$ cat config.mk
export PLATFORM = ihp-sg13g2
export DESIGN_NAME = chess_move_ctrl
export DESIGN_NICKNAME = d
export VERILOG_FILES = /design/src/rtl/chess_move_ctrl.sv
export SDC_FILE = /design/constraint.sdc
export NUM_CORES = 1
export LEC_CHECK = 0
export BUFFER_PORTS_ARGS = -buffer_cell sg13g2_buf_2
export CAP_MARGIN = 20
export CORE_ASPECT_RATIO = 1.4
export CORE_MARGIN = 17
export CORE_UTILIZATION = 59
export CTS_CLUSTER_DIAMETER = 100
export CTS_CLUSTER_SIZE = 5
export DETAILED_ROUTE_END_ITERATION = 10
export PLACE_DENSITY = 0.87
export SYNTH_ARGS = -nofsm -noshare
export SYNTH_HDL_FRONTEND = slang
export SYNTH_SLANG_ARGS = --single-unit
export TNS_END_PERCENT = 1
$ cat constraint.sdc
create_clock -name clk -period 3.15 [get_ports clk]
set_input_delay 0.4725 -clock clk [delete_from_list [all_inputs] [get_ports clk]]
set_output_delay 0.4725 -clock clk [all_outputs]
set_load 0.03 [all_outputs]
$ cat src/rtl/chess_move_ctrl.sv
// Cursor-driven chess move controller: button edges move a cursor, select a source
// piece of the side to move, and commit a move as two board-memory writes.
module chess_move_ctrl #(
  parameter logic [5:0] CURSOR_INIT = 6'd50
) (
  input  logic       clk,
  input  logic       reset,
  input  logic       tick,
  input  logic       btn_up,
  input  logic       btn_down,
  input  logic       btn_left,
  input  logic       btn_right,
  input  logic       btn_sel,
  input  logic       btn_cancel,
  output logic [5:0] rd_addr,
  input  logic [3:0] rd_data,
  output logic [5:0] cursor,
  output logic [5:0] src_tile,
  output logic       src_valid,
  output logic       wr_en,
  output logic [5:0] wr_addr,
  output logic [3:0] wr_data,
  output logic       turn,
  output logic       busy,
  output logic [7:0] move_count
);

  typedef enum logic [1:0] {S_IDLE, S_SRC, S_WR0, S_WR1} state_t;

  state_t      r_state, w_state_nxt;
  logic [5:0]  r_cursor, w_cursor_nxt;
  logic [5:0]  r_src_tile, w_src_tile_nxt;
  logic        r_src_valid, w_src_valid_nxt;
  logic [5:0]  r_dst, w_dst_nxt;
  logic [3:0]  r_src_piece, w_src_piece_nxt;
  logic        r_turn, w_turn_nxt;
  logic [7:0]  r_move_count, w_move_count_nxt;
  logic [5:0]  r_prev, w_prev_nxt;

  logic [5:0]  w_btn;
  logic [5:0]  w_edge;
  logic        w_own;
  logic        w_move;

  // Bit order: {cancel, sel, up, down, left, right}, highest priority first.
  assign w_btn  = {btn_cancel, btn_sel, btn_up, btn_down, btn_left, btn_right};
  assign w_edge = tick ? (w_btn & ~r_prev) : '0;
  assign w_own  = (rd_data != 4'd0) && (rd_data[3] == r_turn);

  always_comb begin
    w_state_nxt      = r_state;
    w_cursor_nxt     = r_cursor;
    w_src_tile_nxt   = r_src_tile;
    w_src_valid_nxt  = r_src_valid;
    w_dst_nxt        = r_dst;
    w_src_piece_nxt  = r_src_piece;
    w_turn_nxt       = r_turn;
    w_move_count_nxt = r_move_count;
    w_prev_nxt       = tick ? w_btn : r_prev;
    w_move           = 1'b0;

    case (r_state)
      S_IDLE: begin
        if (w_edge[5]) begin
          w_state_nxt = S_IDLE;
        end else if (w_edge[4]) begin
          if (w_own) begin
            w_src_tile_nxt  = r_cursor;
            w_src_piece_nxt = rd_data;
            w_src_valid_nxt = 1'b1;
            w_state_nxt     = S_SRC;
          end
        end else begin
          w_move = 1'b1;
        end
      end
      S_SRC: begin
        if (w_edge[5]) begin
          w_src_valid_nxt = 1'b0;
          w_state_nxt     = S_IDLE;
        end else if (w_edge[4]) begin
          if (r_cursor == r_src_tile) begin
            w_src_valid_nxt = 1'b0;
            w_state_nxt     = S_IDLE;
          end else if (w_own) begin
            w_src_tile_nxt  = r_cursor;
            w_src_piece_nxt = rd_data;
          end else begin
            w_dst_nxt   = r_cursor;
            w_state_nxt = S_WR0;
          end
        end else begin
          w_move = 1'b1;
        end
      end
      S_WR0: w_state_nxt = S_WR1;
      S_WR1: begin
        w_state_nxt      = S_IDLE;
        w_turn_nxt       = ~r_turn;
        w_src_valid_nxt  = 1'b0;
        w_move_count_nxt = r_move_count + 8'd1;
      end
      default: w_state_nxt = S_IDLE;
    endcase

    // A saturated higher-priority direction still consumes the tick.
    if (w_move) begin
      if (w_edge[3]) begin
        if (r_cursor[5:3] != 3'd0) w_cursor_nxt = r_cursor - 6'd8;
      end else if (w_edge[2]) begin
        if (r_cursor[5:3] != 3'd7) w_cursor_nxt = r_cursor + 6'd8;
      end else if (w_edge[1]) begin
        if (r_cursor[2:0] != 3'd0) w_cursor_nxt = r_cursor - 6'd1;
      end else if (w_edge[0]) begin
        if (r_cursor[2:0] != 3'd7) w_cursor_nxt = r_cursor + 6'd1;
      end
    end
  end

  always_ff @(posedge clk or negedge reset) begin
    if (!reset) begin
      r_state      <= S_IDLE;
      r_cursor     <= CURSOR_INIT;
      r_src_tile   <= '0;
      r_src_valid  <= 1'b0;
      r_dst        <= '0;
      r_src_piece  <= '0;
      r_turn       <= 1'b0;
      r_move_count <= '0;
      r_prev       <= '0;
    end else begin
      r_state      <= w_state_nxt;
      r_cursor     <= w_cursor_nxt;
      r_src_tile   <= w_src_tile_nxt;
      r_src_valid  <= w_src_valid_nxt;
      r_dst        <= w_dst_nxt;
      r_src_piece  <= w_src_piece_nxt;
      r_turn       <= w_turn_nxt;
      r_move_count <= w_move_count_nxt;
      r_prev       <= w_prev_nxt;
    end
  end

  always_comb begin
    wr_en   = 1'b0;
    wr_addr = '0;
    wr_data = '0;
    busy    = 1'b0;
    if (r_state == S_WR0) begin
      wr_en   = 1'b1;
      wr_addr = r_src_tile;
      busy    = 1'b1;
    end else if (r_state == S_WR1) begin
      wr_en   = 1'b1;
      wr_addr = r_dst;
      wr_data = r_src_piece;
      busy    = 1'b1;
    end
  end

  assign rd_addr    = r_cursor;
  assign cursor     = r_cursor;
  assign src_tile   = r_src_tile;
  assign src_valid  = r_src_valid;
  assign turn       = r_turn;
  assign move_count = r_move_count;

endmodule

Word-level counts from Yosys, hierarchy flattened. Index checks and enable logic that the tools add are counted.

Register bits after elaboration: 40. Output and inout bits: 40.

$add $sub $neg: 5. Equality and inequality tests: 21. Mux-type cells: 47. Bitwise logic cells: 6. Reductions and logical operators: 15.

Operator list (count): $mux 6 (17); $mux 4 (8); $ne 3x3->1 const B (6); $reduce_and 6->1 (3); $mux 2 (7); $ne 2x2->1 const B (6); $pmux 6 s2 (1); $reduce_bool 4->1 (3); $mux 1 (11); $reduce_bool 3->1 (3); $add 8x1->8 const B (1); $pmux 2 s4 (1); $pmux 4 s2 (1); $add 6x1->6 const B (1); $add 6x4->6 const B (1); $and 6x6->6 (1); $eq 6x6->1 (1); $not 6->6 (1); $sub 6x1->6 const B (1); $sub 6x4->6 const B (1); $reduce_and 5->1 (1); $eq 2x2->1 const B (2); $ne 4x1->1 const B (1); $ne 4x4->1 const B (1); 11 further kinds (14).

Longest topological paths before layout. Gate-level depths: netlist (run 1).

Depth in word-level cells: 7. Gate-level depth with buffers: 8. Gate-level depth less buffers: 6.

Worst setup path before layout (run 1). Ideal clock, no wire load.

Path type: input-to-reg. Start: input port rd_data[2]. End: register r_dst[1]. Setup time: 123 ps. Arrival time: 1264 ps. Required time: 3027 ps. Setup slack: 1763 ps. Stages on the path: 5. Path through: nor3_2 nor3_1 a21o_1 nor4_2 mux2_1.

Cells in the longest elaborated chain, start to end: 4.

Ends and longest elaborated chain: from (decl) (RTL line 16) `input logic [3:0] rd_data,`; $reduce_bool 4->1 (RTL line 48) `assign w_own = (rd_data != 4'd0) && (rd_data[3] == r_turn);`; $logic_and 1x1->1 (RTL line 48); $not 1->1 (no line); $reduce_and 5->1 (no line); to (signal assigned) (RTL line 136) `r_dst <= w_dst_nxt;`; to (decl) (RTL line 34) `logic [5:0] r_dst, w_dst_nxt;`.

Every way passes these cells. A chain may end at the register's enable or synchronous reset.

Worst setup path in the final report (run 1).
Start: register r_state[0]. End: output port wr_data[3].

Cells in the longest elaborated chain, start to end: 3. Elaborated cells on any way between the ends: 4. Classes of those cells: eq/ne (2); mux (2).

Ends and longest elaborated chain: from (decl) (RTL line 30) `state_t r_state, w_state_nxt;`; from (signal assigned) (RTL line 132) `r_state <= w_state_nxt;`; $eq 2x2->1 (RTL line 153) `end else if (r_state == S_WR1) begin`; $mux 4 (RTL line 153); $mux 4 (*) (RTL line 149) `if (r_state == S_WR0) begin`; to (decl) (RTL line 22) `output logic [3:0] wr_data,`.

Mark *: on every way between the ends. The rest lies on a longest branch, timed or not.

==> qor.yml, run 1 <==
overflow: 0
synth_compound_area_share_pct: 6.49
setup-tns-final_ns: 0
clk_latency_ns: 0.22
clockRootBuffer: "buf_4"
routed_wl_um: 6580
drt_first_pass_iters: 4
num_io_pins: 53
min_path_cells: 1
hpwlAfterDp_um: 5210
p_sw_share_pct: 30.1
ys_ff_latch: 40
yosys.area_share.xor_xnor_pct: 7.52
worst_pin_slew_ns: 0.431
synth.avg_cell_area_um2: 18.9
crit_path_end_kind: "output pin"
slew_headroom_pct: 82.8
p_int_w: 0.00132
p_sw_w: 0.000568
gp_congestion: 0.467
routedWlPerCell_um: 24.1
finClkSkew_ns: 0.00226
period_share_pct: 51.5
drt_iter0_drc: 68
vias: 1596
synthFlopType: "dfrbpq_1"
critPathKind: "register to output pin"
cts_tree: "done"
yosysWarnings: 1
hold_path_class: "register to register"
layout_common_cells: "52 x buf_2, 40 x dfrbpq_1, 27 x mux2_1"
nWellTaps: 0
dieArea_um2: 13700
startpoint_type: "register"
drv_fanout: 0
area_delta_synth_final_pct: 11.2
final_common_cell: "buf_2"
final_max_slew_viol_count: 0
synthSimpleGateAreaFrac_pct: 17.6
dieHeight_um: 132
power.density_nw_per_um2: 418
finalCriticalPeriod_ns: 1.62
vdd_ir_drop_max_uv: 2710
dieWidth_um: 104
cts-resized-gates: 0
cp.required_ns: 2.68
p_comb_share_pct: 33.5
synthCells: 214
grt_pass1_wl_um: 10500
grtUsageTotal_pct: 7.09
hold_viol_final: 0
synth_mux_area_share_pct: 12.1
synth_comb_area_leader: "simple AND/OR/NAND/NOR gates"
clkPwrFrac_pct: 11.2
cts_setup_buffers: 0
finalSetupViolCount: 0
grt_max_degree: 9
antenna_found_initial: 0
start_util_pct: 61.6
cts_hold_buf: 0
ant_nets: 0
hold_ws_ns: 0.278
place.port_buffers: 52
r2r_cells: 7
synth_nets: 227
clk_pin_slew_worst_paths_ns: 0.04
layout.nets: 288
synthesis.area_um2: 4050
yosysSeqAreaShare_pct: 48.4
htreeDepth: 3
cp_data_arrival_time_ns: 1.15
drive_gt1_share_pct: 26.0
cts-buffers-inserted: 9
leakage_nw: 154
clock-sinks: 40
outcome: "finished clean"
max-cap-violations: 0
seqPwrFrac_pct: 55.2
first_global_vias: 1601
synth_cell_type_count: 32
remaining_drc_errors: 0
avgViaCountPerCell: 5.85
cts_max_path_buffers: 2
worstPathMaxFanout: 7
core_um2: 6580
max_freq_ghz: 0.616
nFillCells: 329
num_rows: 25
grt_setup_unrepaired: "false"
insertedDiodeCount: 0
==> sequential cells by signal (all words and copies together) (netlist names) <==
register,count
r_prev,6
src_tile,6
move_count,8
turn,1
r_dst,6
src_valid,1
cursor,6
r_state,2
r_src_piece,4
==> routing by layer <==
layer	track usage (%)	vias to the layer above	wire length [um]
Metal4	0.0350	0	111
Metal3	9.36	17	2510
Metal2	20.3	710	3960
Metal5	0	-	0
Metal1	-	869	-
==> worst max-delay path, cell delays in order (launching register included) <==
cell      delay, ns
dfrbpq_1       0.20
buf_1          0.19
and2_2         0.17
buf_1          0.14
and2_1         0.12
buf_2          0.11
==> power by group through the flow <==
stage                     Clock, W  Combinational, W  Sequential (W)
after floorplan                  0          0.000460         0.00109
after global placement           0          0.000626         0.00104
after detailed placement         0          0.000637         0.00105
after CTS                 0.000220          0.000640         0.00104
after global routing      0.000239          0.000690         0.00106
final                     0.000212          0.000633         0.00104
==> cell usage after synthesis (2+ instances only) <==
master    count  area (um^2)
nor3_1        2         18.1
nor3_2        2         32.7
xor2_1        8          116
dfrbpq_1     40         1960
nand3b_1      4         50.8
buf_1         9         65.3
xnor2_1      13          189
a22oi_1       2         21.7
and2_1       13          118
nand2b_1      4         36.3
a21oi_1       5         45.4
nand4_1       5         54.4
buf_8         5          118
nor2b_1       8         72.6
nand2_1      14          102
o21ai_1      13          118
mux2_1       27          490
buf_4         2         29.0
inv_1        10         54.4
nor2_1        5         36.3
nor4_2        3         65.3
nand3_1       6         54.4
a21o_1        5         63.5
==> worst paths after layout <==
path / from / endpoint / slack (ns)
worst max-delay path: r_state[0] / wr_data[3] / 1.53
worst min-delay path: move_count[7] / move_count[7] / 0.28
worst max register to register: r_state[0] / move_count[7] / 1.69
worst min register to register: move_count[7] / move_count[7] / 0.28
max in group asynchronous: reset / r_src_piece[1] / 2.14
min in group asynchronous: reset / r_prev[3] / 0.49
==> layout make-up <==
class                      count  area (um^2)  area share [%]
sequential                    40         1960            43.5
timing repair buffer          67          581            12.9
clock buffer                   9          131            2.90
multi-input combinational    146         1770            39.3
inverter                      11         61.7            1.37
==> through the flow <==
step | instances | cell area (um^2) | util [%] | power (W) | worst slack, ns
2_1_floorplan | 214 | 4050 | - | 0.00155 | 1.76
3_3_place_gp | 264 | 4370 | 66.5 | 0.00167 | 1.44
3_5_place_dp | 264 | 4370 | 66.5 | 0.00169 | 1.37
4_1_cts | 273 | 4510 | 68.5 | 0.00190 | 1.49
5_1_grt | 273 | 4510 | 68.5 | 0.00199 | 1.41
6_report | 273 | 4510 | 68.5 | 0.00189 | 1.53
==> cells by family after synthesis <==
family,count (synthesis)
buffers and inverters,28
muxes,27
xor gates and xnor gates,21
and+or+nand+nor,72
DFF,40
AOI/OAI and AO/OA,26
No activity file was read; power rests on OpenSTA's default activity.
==> inputs of run 2 (changes only) <==
CORE_UTILIZATION = 50   (was 59)
PLACE_DENSITY = 0.78   (was 0.87)
clock period = 1.34 ns   (was 3.15 ns; I/O delays follow)
==> run 2 against run 1 <==
Effect of this change:
- worst setup slack got worse by 1.4 ns
- clock skew increased by 0.0036 ns
- largest cell class unchanged
- critical endpoint is now r_dst[1]
- core utilization decreased by 8.8 points
- sequential share of layout area decreased by 0.84 points
- highest routed layer unchanged
- count of clock-buffer cells in the layout unchanged
- via count increased by 2.9%
- cell count increased by 4.0%
==> qor.yml, run 2 (synthesis results as in run 1) <==
outcome: "finished clean"
grtUsageTotal_pct: 6.45  # -0.63 points
grt_pass1_wl_um: 10800  # +2.7%
startpoint_type: "register"
hold_path_class: "input pin to register"
grt_setup_unrepaired: "false"
cts-resized-gates: 0  # unchanged
nWellTaps: 0  # unchanged
grt_max_degree: 9  # unchanged
cts-buffers-inserted: 9  # unchanged
place.port_buffers: 52  # unchanged
drive_gt1_share_pct: 26.8  # +0.75 points
cp_data_arrival_time_ns: 1.34  # +0.19 ns
finalCriticalPeriod_ns: 1.23
nFillCells: 415  # +26%
num_io_pins: 53  # unchanged
cts_hold_buf: 0  # unchanged
core_um2: 7690  # +17%
final_max_slew_viol_count: 0  # unchanged
use_metal2_pct: 17.6  # -2.8 points
drv_fanout: 0  # unchanged
layout_common_cells: "57 x buf_2, 40 x dfrbpq_1, 27 x mux2_1"
cts_tree: "done"
htreeDepth: 3  # unchanged
dieArea_um2: 15500  # +13%
top_usage_layer: "Metal2"
leakage_nw: 219  # +42%
overflow: 0  # unchanged
worst_pin_slew_ns: 0.232  # -0.198 ns
remaining_drc_errors: 0  # unchanged
crit_path_end_kind: "register"
max_freq_ghz: 0.813
largest_register_ff_count: 8  # unchanged
clockRootBuffer: "buf_4"
cp.required_ns: 1.45  # -1.23 ns
slew_headroom_pct: 90.7  # +7.9 points
hold_viol_final: 0  # unchanged
finalSetupViolCount: 0  # unchanged
dieWidth_um: 110  # +5.8%
gp_congestion: 0.486  # +4.1%
first_global_vias: 1726  # +7.8%
area_delta_synth_final_pct: 13.4
critPathKind: "register to register"
power.density_nw_per_um2: 972  # +130%
period_share_pct: 91.7
layout.nets: 299  # +3.8%
hpwlAfterDp_um: 5360  # +2.9%
ant_nets: 0  # unchanged
routed_wl_um: 6740  # +2.4%
worstPathMaxFanout: 7  # unchanged
num_rows: 27  # +8.0%
setup_ws_ns: 0.111  # -1.42 ns
max-cap-violations: 0  # unchanged
cts_setup_buffers: 0  # unchanged
clk_pin_slew_worst_paths_ns: 0.04  # about the same
antenna_found_initial: 0  # unchanged
vdd_ir_drop_max_uv: 3910  # +44%
cts_max_path_buffers: 2  # unchanged
use_metal3_pct: 9.36  # about the same
avgViaCountPerCell: 5.78  # -1.1%
clk_latency_ns: 0.23  # about the same
finalPower_w: 0.00446  # +140%
clock-sinks: 40  # unchanged
post-place-ws_ns: 0.0854  # -1.29 ns
final_common_cell: "buf_2"
drt_first_pass_iters: 4  # unchanged
finClkSkew_ns: 0.00583  # +0.00357 ns
setup-tns-final_ns: 0  # unchanged
insertedDiodeCount: 0  # unchanged
drt_iter0_drc: 96  # +41%
use_metal4_pct: 0  # -0.035 points
start_util_pct: 52.7  # -8.9 points
vias: 1642  # +2.9%
dieHeight_um: 141  # +6.4%
routedWlPerCell_um: 23.7  # -1.5%
[run 2: cell types whose count changed in the layout (fill, tap and decap cells not counted)]
cell and delta:
buf_2 +5, buf_1 +6
[run 2: metal layers]
metal	routed length, um	up-vias	part of all wire [%]
Metal1	-	897	-
Metal4	97	0	1.4
Metal5	0	-	0
Metal3	2690	24	40
Metal2	3960	721	59
[run 2: critical path, cell delays in order, from the launching register on]
cell and delay (ns):
dfrbpq_1 0.22, xor2_1 0.15, nand4_1 0.16, nor3_2 0.11
buf_1 0.13, nor4_2 0.05, buf_2 0.13, mux2_1 0.15
[run 2: through the flow]
stage	instances	hold slack, ns	area, um^2	utilization (%)
after global routing	284	0.141	4590	59.7
after global placement	275	0.265	4460	58.0
after detailed placement	275	0.270	4460	58.0
after floorplan	214	0.272	4050	-
after CTS	284	0.137	4590	59.7
final	284	0.147	4590	59.7
[run 2: power by group]
part | total (W) | switching, W | internal (W)
sequential | 0.00241 | 0.000229 | 0.00218
combinational | 0.00155 | 0.000857 | 0.000698
clock | 0.000502 | 0.000256 | 0.000246
total | 0.00446 | 0.00134 | 0.00312
[run 2: cell type report]
class                      instances  area [um^2]  area share (%)
clock buffer                       9          131            2.84
inverter                          11         61.7            1.34
multi-input combinational        146         1770            38.6
sequential                        40         1960            42.7
timing repair buffer              78          670            14.6
[run 2: worst paths after layout]
check                              startpoint             end  slack, ns  cells past startpoint
worst max-delay path              src_tile[4]        r_dst[1]       0.11                      7
worst min-delay path                btn_right       r_prev[0]       0.15                      3
worst max register to register    src_tile[4]        r_dst[1]       0.11                      7
worst min register to register  move_count[7]   move_count[7]       0.29                      1
max in group asynchronous               reset  r_src_piece[1]       0.73                      3
min in group asynchronous               reset       r_prev[3]       0.21                      1
==> inputs of run 3 (changes only) <==
CORE_ASPECT_RATIO = not set   (was 1.4)
RECOVER_POWER = 100   (was not set)
SLEW_MARGIN = 10   (was not set)
==> run 3 against run 2 <==
Effect of this change:
- via count decreased by 1.5%
- combinational power fell by 3%
- die area is 0.57% lower
- global-route usage rose by 0.15 points
- routed wire length barely moved
- critical path depth down 3
- critical endpoint is now wr_addr[2]
==> qor.yml, run 3 (synthesis results as in run 1) <==
grt_pass1_wl_um: 11200  # +3.8%
htreeDepth: 3  # unchanged
avgViaCountPerCell: 5.67  # -1.9%
crit_family: "buffers and inverters"
use_metal4_pct: 0  # unchanged
dieArea_um2: 15400  # -0.57%
path_buf_inv: 2  # unchanged
dieHeight_um: 124  # -12%
grtUsageTotal_pct: 6.61  # +0.15 points
num_io_pins: 53  # unchanged
routedWlPerCell_um: 23.7  # -0.32%
core_um2: 7760  # +0.92%
worstPathMaxFanout: 6  # -1
layout.nets: 300  # +0.33%
ant_nets: 0  # unchanged
finalCriticalPeriod_ns: 1.22  # -0.00781 ns
grt_max_degree: 9  # unchanged
layout_common_cells: "56 x buf_1, 40 x dfrbpq_1, 27 x mux2_1"
cts_max_path_buffers: 2  # unchanged
finalSetupViolCount: 0  # unchanged
largest_register_ff_count: 8  # unchanged
leakage_nw: 223  # +2.0%
hpwlAfterDp_um: 5500  # +2.6%
critPathKind: "register to output pin"
power.density_nw_per_um2: 969  # -0.26%
vias: 1617  # -1.5%
clockRootBuffer: "buf_4"
max-cap-violations: 0  # unchanged
max_stage_delay_ns: 0.22  # about the same
crit_path_end_kind: "output pin"
crit_path_top_delay_cell: "dfrbpq_1"
hold_path_class: "input pin to register"
worst_pin_slew_ns: 0.421  # +0.188 ns
dieWidth_um: 124  # +13%
stdcell_count: 285  # +0.35%
use_metal3_pct: 10.3  # +0.89 points
hold_viol_final: 0  # unchanged
outcome: "finished clean"
clk_pin_slew_worst_paths_ns: 0.04  # about the same
first_global_vias: 1756  # +1.7%
drt_iter0_drc: 83  # -14%
top_usage_layer: "Metal2"
routed_wl_um: 6740  # about the same
cp_data_arrival_time_ns: 1.02  # -0.32 ns
grt_setup_unrepaired: "false"
remaining_drc_errors: 0  # unchanged
period_share_pct: 91.2  # -0.58 points
final_common_cell: "buf_1"
drv_fanout: 0  # unchanged
cts-buffers-inserted: 9  # unchanged
drive_gt1_share_pct: 14.0  # -13 points
place.port_buffers: 52  # unchanged
drt_first_pass_iters: 4  # unchanged
slew_headroom_pct: 83.2  # -7.5 points
vdd_ir_drop_max_uv: 6140  # +57%
cts_tree: "done"
final_util_pct: 58.4  # -1.3 points
final_max_slew_viol_count: 0  # unchanged
insertedDiodeCount: 0  # unchanged
gp_congestion: 0.484  # -0.43%
overflow: 0  # unchanged
use_metal2_pct: 17.0  # -0.52 points
clk_latency_ns: 0.22  # about the same
area_delta_synth_final_pct: 12.0
nWellTaps: 0  # unchanged
antenna_found_initial: 0  # unchanged
path_cells: "buf_1, mux2_1, and2_1, buf_2"
clock-sinks: 40  # unchanged
cts_hold_buf: 0  # unchanged
cp.required_ns: 1.14  # -0.31 ns
num_rows: 23  # -15%
finClkSkew_ns: 0.00433  # -0.00150 ns
startpoint_type: "register"
start_util_pct: 52.2  # -0.48 points
max_freq_ghz: 0.819  # +0.64%
setup-tns-final_ns: 0  # unchanged
placed_cells: 276  # +0.36%
==> run 3: cell types whose count changed in the layout (fill, tap and decap cells not counted), sizes merged <==
cell,before,now
buf,87,88
==> run 3: path summary, 6_finish.rpt <==
path,startpoint,endpoint,slack (ns),cells past startpoint
setup reg to reg,cursor[2],r_src_piece[0],0.12,7
min in group asynchronous,reset,r_prev[2],0.27,1
hold reg to reg,move_count[7],move_count[7],0.27,1
setup / recovery,r_state[0],wr_addr[2],0.12,4
max in group asynchronous,reset,r_src_piece[3],0.54,3
hold / removal,btn_right,r_prev[0],0.15,3
==> run 3: final cells by class <==
class | instances | area (um^2)
Multi-Input combinational cell | 146 | 1770
Timing Repair Buffer | 79 | 615
Clock buffer | 9 | 131
Fill cell | 429 | 3230
Sequential cell | 40 | 1960
Inverter | 11 | 61.7
==> run 3: per-layer routing <==
layer	wire length, um	part of all wire, %	up-vias
Metal1	-	-	899
Metal2	3660	54	702
Metal3	2980	44	16
Metal4	105	1.6	0
Metal5	0	0	-
==> run 3: through the flow <==
step,setup slack [ns],power [W],area [um^2],hold slack [ns]
detailed placement,0.0242,0.00402,4480,0.268
CTS,0.0683,0.00452,4610,0.140
floorplan,0.0908,0.00364,4050,0.272
global placement,0.0456,0.00398,4480,0.265
global route,0.00732,0.00466,4540,0.149
finish,0.119,0.00440,4540,0.149
==> run 3: worst register-to-register path: stages, from the launching register on <==
cell      delay, ns
dfrbpq_1       0.24
xnor2_1        0.12
nand4_1        0.13
nor3_2         0.15
nand2_1        0.08
nand2_1        0.05
buf_1          0.14
mux2_1         0.19
==> run 3: report_power, final <==
| part | switching, W | internal [W] | total, W |
|---|---|---|---|
| sequential | 0.000218 | 0.00218 | 0.00240 |
| combinational | 0.000872 | 0.000635 | 0.00151 |
| clock | 0.000247 | 0.000246 | 0.000493 |
==> run 3: timing repair <==
action                     in CTS  in global routing
setup buffers                   0                  0
gates resized for setup         0                  2
setup endpoints to repair       0                 13
